File: src/rtl/reg_file_arbiter_pkg.sv
// Shared types and constants for the register-file arbiter.
// Latency: n/a (declarations only).
// Backpressure: n/a.
package reg_file_arbiter_pkg;

    typedef enum logic [1:0] {
        IDLE    = 2'd0,
        ACCESS  = 2'd1,
        WAIT_RD = 2'd2,
        RESP    = 2'd3
    } state_t;

    localparam logic REQ_RX  = 1'b0;
    localparam logic REQ_DBG = 1'b1;

    localparam int PROTECTED_REGS_DEFAULT = 4;

    // Rd_Timeout is limited to 1..15, so four bits always suffice.
    localparam int TMO_CNT_W = 4;

endpackage

File: src/rtl/reg_file_arbiter_rr_arbiter_2.sv
// Two-way round-robin pick; the requester not granted last wins a tie.
// Latency: combinational.
// Backpressure: none, grant follows valid inputs directly.
module rr_arbiter_2
    import reg_file_arbiter_pkg::*;
(
    input  logic       valid0,
    input  logic       valid1,
    input  logic       last_grant,
    output logic [1:0] grant
);

    always_comb begin
        grant = 2'b00;
        if (valid0 && (!valid1 || last_grant == REQ_DBG)) begin
            grant = 2'b01;
        end else if (valid1) begin
            grant = 2'b10;
        end
    end

endmodule

File: src/rtl/reg_file_arbiter.sv
// Serializes two requesters onto the single-port register file.
// Latency: strobe at k+1, write resp k+2, read resp k+3+wait (timeout k+2+Rd_Timeout).
// Backpressure: Ready only in IDLE toward the round-robin winner.
module reg_file_arbiter
    import reg_file_arbiter_pkg::*;
#(
    parameter int Data_width     = 8,
    parameter int REG_File_Depth = 16,
    parameter int Address_Depth  = $clog2(REG_File_Depth),
    parameter int Rd_Timeout     = 4,
    parameter int Protected_Regs = PROTECTED_REGS_DEFAULT
) (
    input  logic                     clk,
    input  logic                     rst,
    input  logic                     Req0_Valid,
    input  logic                     Req0_Wr,
    input  logic [Address_Depth-1:0] Req0_Addr,
    input  logic [Data_width-1:0]    Req0_WrData,
    output logic                     Req0_Ready,
    output logic                     Req0_Resp_Valid,
    output logic [Data_width-1:0]    Req0_RdData,
    output logic                     Req0_Err,
    input  logic                     Req1_Valid,
    input  logic                     Req1_Wr,
    input  logic [Address_Depth-1:0] Req1_Addr,
    input  logic [Data_width-1:0]    Req1_WrData,
    output logic                     Req1_Ready,
    output logic                     Req1_Resp_Valid,
    output logic [Data_width-1:0]    Req1_RdData,
    output logic                     Req1_Err,
    output logic [Address_Depth-1:0] REG_Address,
    output logic                     REG_WrEn,
    output logic                     REG_RdEn,
    output logic [Data_width-1:0]    REG_WrData,
    input  logic [Data_width-1:0]    REG_RdData,
    input  logic                     REG_Rd_Valid
);

    localparam logic [Address_Depth:0] PROT_LIMIT = (Address_Depth + 1)'(Protected_Regs);
    localparam logic [TMO_CNT_W-1:0]  TMO_LIMIT  = TMO_CNT_W'(Rd_Timeout);

    state_t                   state;
    state_t                   state_nxt;
    logic [1:0]               grant;
    logic                     sel;
    logic                     accept;
    logic                     last_grant;
    logic                     owner;
    logic                     cap_wr;
    logic                     prot_err;
    logic [TMO_CNT_W-1:0]     cnt;
    logic                     tmo_hit;
    logic [Data_width-1:0]    resp_data;
    logic                     resp_err;
    logic                     req_wr;
    logic [Address_Depth-1:0] req_addr;
    logic [Data_width-1:0]    req_wdata;
    logic                     req_prot;

    rr_arbiter_2 u_rr_arbiter_2 (
        .valid0     (Req0_Valid),
        .valid1     (Req1_Valid),
        .last_grant (last_grant),
        .grant      (grant)
    );

    assign sel       = grant[1];
    assign accept    = (state == IDLE) && rst && (grant != 2'b00);
    assign req_wr    = sel ? Req1_Wr     : Req0_Wr;
    assign req_addr  = sel ? Req1_Addr   : Req0_Addr;
    assign req_wdata = sel ? Req1_WrData : Req0_WrData;
    // Low addresses belong to the UART controller; the debug master may only read them.
    assign req_prot  = req_wr && (sel == REQ_DBG) && ({1'b0, req_addr} < PROT_LIMIT);
    assign tmo_hit   = (cnt + 1'b1) == TMO_LIMIT;

    always_ff @(posedge clk or negedge rst) begin
        if (!rst) begin
            state <= IDLE;
        end else begin
            state <= state_nxt;
        end
    end

    always_comb begin
        state_nxt = state;
        case (state)
            IDLE:    if (accept) state_nxt = ACCESS;
            ACCESS:  state_nxt = cap_wr ? RESP : WAIT_RD;
            WAIT_RD: if (REG_Rd_Valid || tmo_hit) state_nxt = RESP;
            RESP:    state_nxt = IDLE;
            default: state_nxt = IDLE;
        endcase
    end

    always_comb begin
        Req0_Ready      = (state == IDLE) && rst && grant[0];
        Req1_Ready      = (state == IDLE) && rst && grant[1];
        Req0_Resp_Valid = (state == RESP) && (owner == REQ_RX);
        Req1_Resp_Valid = (state == RESP) && (owner == REQ_DBG);
        Req0_RdData     = Req0_Resp_Valid ? resp_data : '0;
        Req1_RdData     = Req1_Resp_Valid ? resp_data : '0;
        Req0_Err        = Req0_Resp_Valid && resp_err;
        Req1_Err        = Req1_Resp_Valid && resp_err;
    end

    // Strobe registers are loaded on acceptance so they are high only during ACCESS.
    always_ff @(posedge clk or negedge rst) begin
        if (!rst) begin
            REG_Address <= '0;
            REG_WrEn    <= 1'b0;
            REG_RdEn    <= 1'b0;
            REG_WrData  <= '0;
            owner       <= REQ_RX;
            cap_wr      <= 1'b0;
            prot_err    <= 1'b0;
            cnt         <= '0;
            resp_data   <= '0;
            resp_err    <= 1'b0;
            last_grant  <= REQ_DBG;
        end else begin
            REG_Address <= '0;
            REG_WrEn    <= 1'b0;
            REG_RdEn    <= 1'b0;
            REG_WrData  <= '0;
            case (state)
                IDLE: begin
                    if (accept) begin
                        owner       <= sel;
                        cap_wr      <= req_wr;
                        prot_err    <= req_prot;
                        REG_Address <= req_addr;
                        REG_WrEn    <= req_wr && !req_prot;
                        REG_RdEn    <= !req_wr;
                        REG_WrData  <= req_wr ? req_wdata : '0;
                    end
                end
                ACCESS: begin
                    if (cap_wr) begin
                        resp_data <= '0;
                        resp_err  <= prot_err;
                    end else begin
                        cnt <= '0;
                    end
                end
                WAIT_RD: begin
                    if (REG_Rd_Valid) begin
                        resp_data <= REG_RdData;
                        resp_err  <= 1'b0;
                    end else begin
                        cnt <= cnt + 1'b1;
                        if (tmo_hit) begin
                            resp_data <= '0;
                            resp_err  <= 1'b1;
                        end
                    end
                end
                RESP: begin
                    last_grant <= owner;
                end
                default: ;
            endcase
        end
    end

endmodule

File: config.mk
export PLATFORM = ihp-sg13g2
export DESIGN_NAME = reg_file_arbiter
export DESIGN_NICKNAME = d
export VERILOG_FILES = /design/src/rtl/reg_file_arbiter_pkg.sv /design/src/rtl/reg_file_arbiter_rr_arbiter_2.sv /design/src/rtl/reg_file_arbiter.sv
export SDC_FILE = /design/constraint.sdc
export NUM_CORES = 1
export LEC_CHECK = 0
export BUFFER_PORTS_ARGS = -buffer_cell sg13g2_buf_2
export CAP_MARGIN = 20
export CORE_MARGIN = 20
export CORE_UTILIZATION = 50
export CTS_BUF_LIST = sg13g2_buf_8
export CTS_CLUSTER_SIZE = 4
export DETAILED_ROUTE_END_ITERATION = 7
export PLACE_DENSITY_LB_ADDON = 0.3
export SKIP_CTS_REPAIR_TIMING = 1
export SLEW_MARGIN = 20
export SYNTH_ARGS = -nofsm -noshare
export SYNTH_HDL_FRONTEND = slang
export SYNTH_HIERARCHICAL = 1
export SYNTH_SLANG_ARGS = --single-unit
export TNS_END_PERCENT = 100
File: constraint.sdc
create_clock -name clk -period 1.1 [get_ports clk]
set_input_delay 0.055 -clock clk [delete_from_list [all_inputs] [get_ports clk]]
set_output_delay 0.055 -clock clk [all_outputs]
set_load 0.02 [all_outputs]
==> impl_summary.log <==
INFO  metric synth_area_per_cell = between 15 and 20 sq um
INFO  metric setup_viol = 0
INFO  metric p_sw = between 1 and 1.5 mW
INFO  metric grt_pass1_wl = 9970 microns
INFO  metric powerDensity = roughly 1100 mW/mm^2
INFO  metric cts.clk_slew.worst_paths = ~0.030 ns
INFO  metric path_class = reg2out
INFO  metric placedInstanceArea = 0.00366 sq mm
INFO  metric net_switching_fraction_of_the_power = between 20% and 30%
INFO  metric final_period_utilization = between 90% and 100%
INFO  metric internal-power = around 3.3 mW
INFO  metric power.leakage = about 120 nW
INFO  metric crit_start = state[1]
INFO  metric max_slew_margin = just over 90%
INFO  metric synth.ff_latch_count = 33
INFO  metric number_of_input_and_output_port_buffers_inserted = between 70 and 80
INFO  metric reg_area = between 0.0015 and 0.002 sq mm
INFO  metric largest_net_degree_at_the_start_of_global_routing = 9
INFO  metric postRouteAntennaNets = 0
INFO  metric cts_made_buffers = 9
INFO  metric initial_utilization = a little over half
INFO  metric status = finished, final reports clean
INFO  metric ioPinCount = 75
INFO  metric final_cells = ~270
INFO  metric cap_violations = 0
INFO  metric post-route-drc-count = 0
INFO  metric vias_per_cell = 5.35
INFO  metric netlist_area = roughly 0.0029 sq mm
INFO  metric r2r_start = last_grant
INFO  metric fanout_violations = 0
INFO  metric post_synth_inst_count = 171
INFO  metric number_of_warnings_printed_during_yosys_synthesis = 4
INFO  metric timing_worst_slew_pin_value = 0.235 ns
INFO  metric clock_power_share = a little over a fifth
INFO  metric synth_cell_types = 23
INFO  metric antenna_found_initial = 0
INFO  metric clock_tree_root = sg13g2_buf_8
INFO  metric die_w = about 120 microns
INFO  metric floorplan.die.height = roughly 120 microns
INFO  metric fp.dieArea = 0.0135 sq mm
INFO  metric clock_sink_count = 33
INFO  metric share_comb_of_total_power = 25.3%
INFO  metric hold_violations_final = 0
INFO  metric cp_data_required_time = roughly 1.0 ns
INFO  metric rrSetupSlack = approximately 0.090 ns
INFO  metric final_design_area_no_fill = between 0.003 and 0.004 sq mm
INFO  metric drive_gt1_share = between 30% and 40%
INFO  metric ys_dominant_reg_cell = sg13g2_dfrbpq_1
INFO  metric ctsHtreeMaxLevel = 3
INFO  metric synth_sequential_area_ratio = ~55%
INFO  metric dp_worst_slack = approximately 0.027 ns
INFO  metric synthToLayoutAreaGrowth = 35.4%
INFO  metric detail_route.wirelength = roughly 6400 microns
INFO  metric critical_path.endpoint = Req0_Ready
INFO  metric drt_first_iter_violations = 74
INFO  metric fin_nets = 306
INFO  metric hold_path_class = in2reg
INFO  metric overall_via_count_from_detail_route = 1,454
INFO  metric n_tap_cell = 0
INFO  metric timing_max_transition_violations_final = 0
INFO  metric power.share.sequential = 52.9%
INFO  metric drt_pass1_iterations = 4
INFO  metric layout_min_cycle_time = approximately 1 ns
INFO  metric dpl.cell_count = between 200 and 300
INFO  metric grt_use_total = 6.71%
INFO  metric antenna_cells = 0
INFO  metric post_route_skew = about 0.00068 ns
INFO  metric cts.path.max_buffers = 2
INFO  metric rr_worst_depth = 8
INFO  metric critical_path.startpoint_type = register
INFO  metric avgRoutedWirePerCell = around 23 microns
INFO  metric max_freq = just under 1 GHz
INFO  metric grt_pass1_vias = 1,552
INFO  metric global_route.overflow_total = 0
INFO  metric vdd.ir_drop.worst = around 7200 uV
INFO  metric multiInputGateArea = 0.00119 sq mm
INFO  metric synth_fp_nets = 210
INFO  metric core.rowCount = 19
INFO  metric finalWeightedCongestion = around 0.60
INFO  metric worst_slack = around 0.077 ns
INFO  metric worst_path_arrival_time = about 0.97 ns
INFO  metric end_of_the_worst_register_to_register_path = REG_WrData[6]
INFO  metric core_area = roughly 0.0054 sq mm
INFO  metric place_hpwl = just over 5000 microns
INFO  metric final.fill_count = 251
INFO  metric worstPathMaxFanout = 6
INFO  metric clk-insertion-delay-late = approximately 0.16 ns
INFO  metric tritoncts = done
INFO  metric timing.critical_path.to_type = output pin
area by class of cell:
class | instances | area share [%]
clock buffer | 9 | 5.37
timing repair buffer | 94 | 21.9
multi-input combinational | 124 | 30.0
inverter | 5 | 0.735
clock inverter | 7 | 0.965
sequential | 33 | 41.0
power groups by stage:
stage	clock network [mW]	logic, mW	registers [mW]
final	0.948	1.10	2.31
after global routing	1.01	1.22	2.34
after CTS	0.961	1.07	2.30
after detailed placement	0	1.07	2.31
after global placement	0	1.04	2.30
after floorplan	0	0.750	2.28
worst max-delay path, stage by stage, from the launching register on:
cell             delay (ns)
sg13g2_dfrbpq_1        0.21
sg13g2_buf_2           0.12
sg13g2_nor2_1          0.10
sg13g2_and2_2          0.14
sg13g2_nand2_1         0.08
sg13g2_inv_1           0.05
sg13g2_buf_2           0.10
worst min path at each step:
stage | startpoint | slack [ns] | depth (start not counted) | to
floorplan | REG_Rd_Valid | 0.14 | 1 | resp_err
global placement | Req0_WrData[1] | 0.24 | 3 | REG_WrData[1]
detailed placement | Req0_WrData[1] | 0.24 | 3 | REG_WrData[1]
CTS | Req0_WrData[1] | 0.07 | 3 | REG_WrData[1]
global route | Req0_WrData[1] | 0.06 | 3 | REG_WrData[1]
finish | REG_Rd_Valid | 0.07 | 2 | resp_err
cell usage after synthesis (4+ instances only):
| library cell | number | area (sq um) |
|---|---|---|
| sg13g2_a21oi_1 | 9 | 81.6 |
| sg13g2_dfrbpq_1 | 33 | 1620 |
| sg13g2_nor2_1 | 17 | 123 |
| sg13g2_a21o_1 | 10 | 127 |
| sg13g2_nor2b_1 | 9 | 81.6 |
| sg13g2_nand2_1 | 10 | 72.6 |
| sg13g2_nand3_1 | 4 | 36.3 |
| sg13g2_o21ai_1 | 5 | 45.4 |
| sg13g2_a22oi_1 | 9 | 97.6 |
| sg13g2_and2_1 | 34 | 308 |
| sg13g2_buf_1 | 7 | 50.8 |
| sg13g2_inv_1 | 5 | 27.2 |
sequential cells by signal, summed over array words and instances (netlist names):
signal	cells
cap_wr	1
resp_err	1
REG_WrEn	1
REG_RdEn	1
last_grant	1
owner	1
REG_Address	4
state	2
resp_data	8
prot_err	1
cnt	4
REG_WrData	8
per-layer routing:
layer   wire [microns]  track usage [%]  share of wire [%]  up-vias
Metal5               0                0                  0        -
Metal4              86                0                1.4        0
Metal3            2990             11.1                 47       25
Metal2            3280             16.3                 52      637
Metal1               -                -                  -      792
placed cells by master, fill, tap and decap left out, types with 2 or more instances in the layout:
master           instances
sg13g2_a21o_1           10
sg13g2_a21oi_1           8
sg13g2_a221oi_1          3
sg13g2_a22oi_1           9
sg13g2_and2_1           33
sg13g2_buf_1            12
sg13g2_buf_2            79
sg13g2_buf_8            11
sg13g2_dfrbpq_1         32
sg13g2_inv_1            11
sg13g2_nand2_1          10
sg13g2_nand2b_1          3
sg13g2_nand3_1           4
sg13g2_nor2_1           16
sg13g2_nor2b_1           9
sg13g2_o21ai_1           5
sg13g2_or2_1             3
sg13g2_xor2_1            2
through the flow:
step | power, mW | hold WS, ns | TNS (ns) | util [%]
3_3_place_gp | 3.34 | 0.237 | 0 | 67.3
6_report | 4.35 | 0.0727 | 0 | 72.5
4_1_cts | 4.33 | 0.0666 | -0.255 | 71.9
2_1_floorplan | 3.03 | 0.136 | 0 | -
3_5_place_dp | 3.38 | 0.240 | 0 | 67.3
5_1_grt | 4.56 | 0.0628 | -0.000701 | 72.5
cells by family after synthesis:
logic type | Yosys count | share of synthesized area [%]
DFF | 33 | 55.4
and+or+nand+nor | 86 | 25.5
buffers and inverters | 14 | 4.54
xor gates and xnor gates | 2 | 0.995
AOI/OAI and AO/OA | 36 | 13.5
Power figures use the tool's default switching activity.
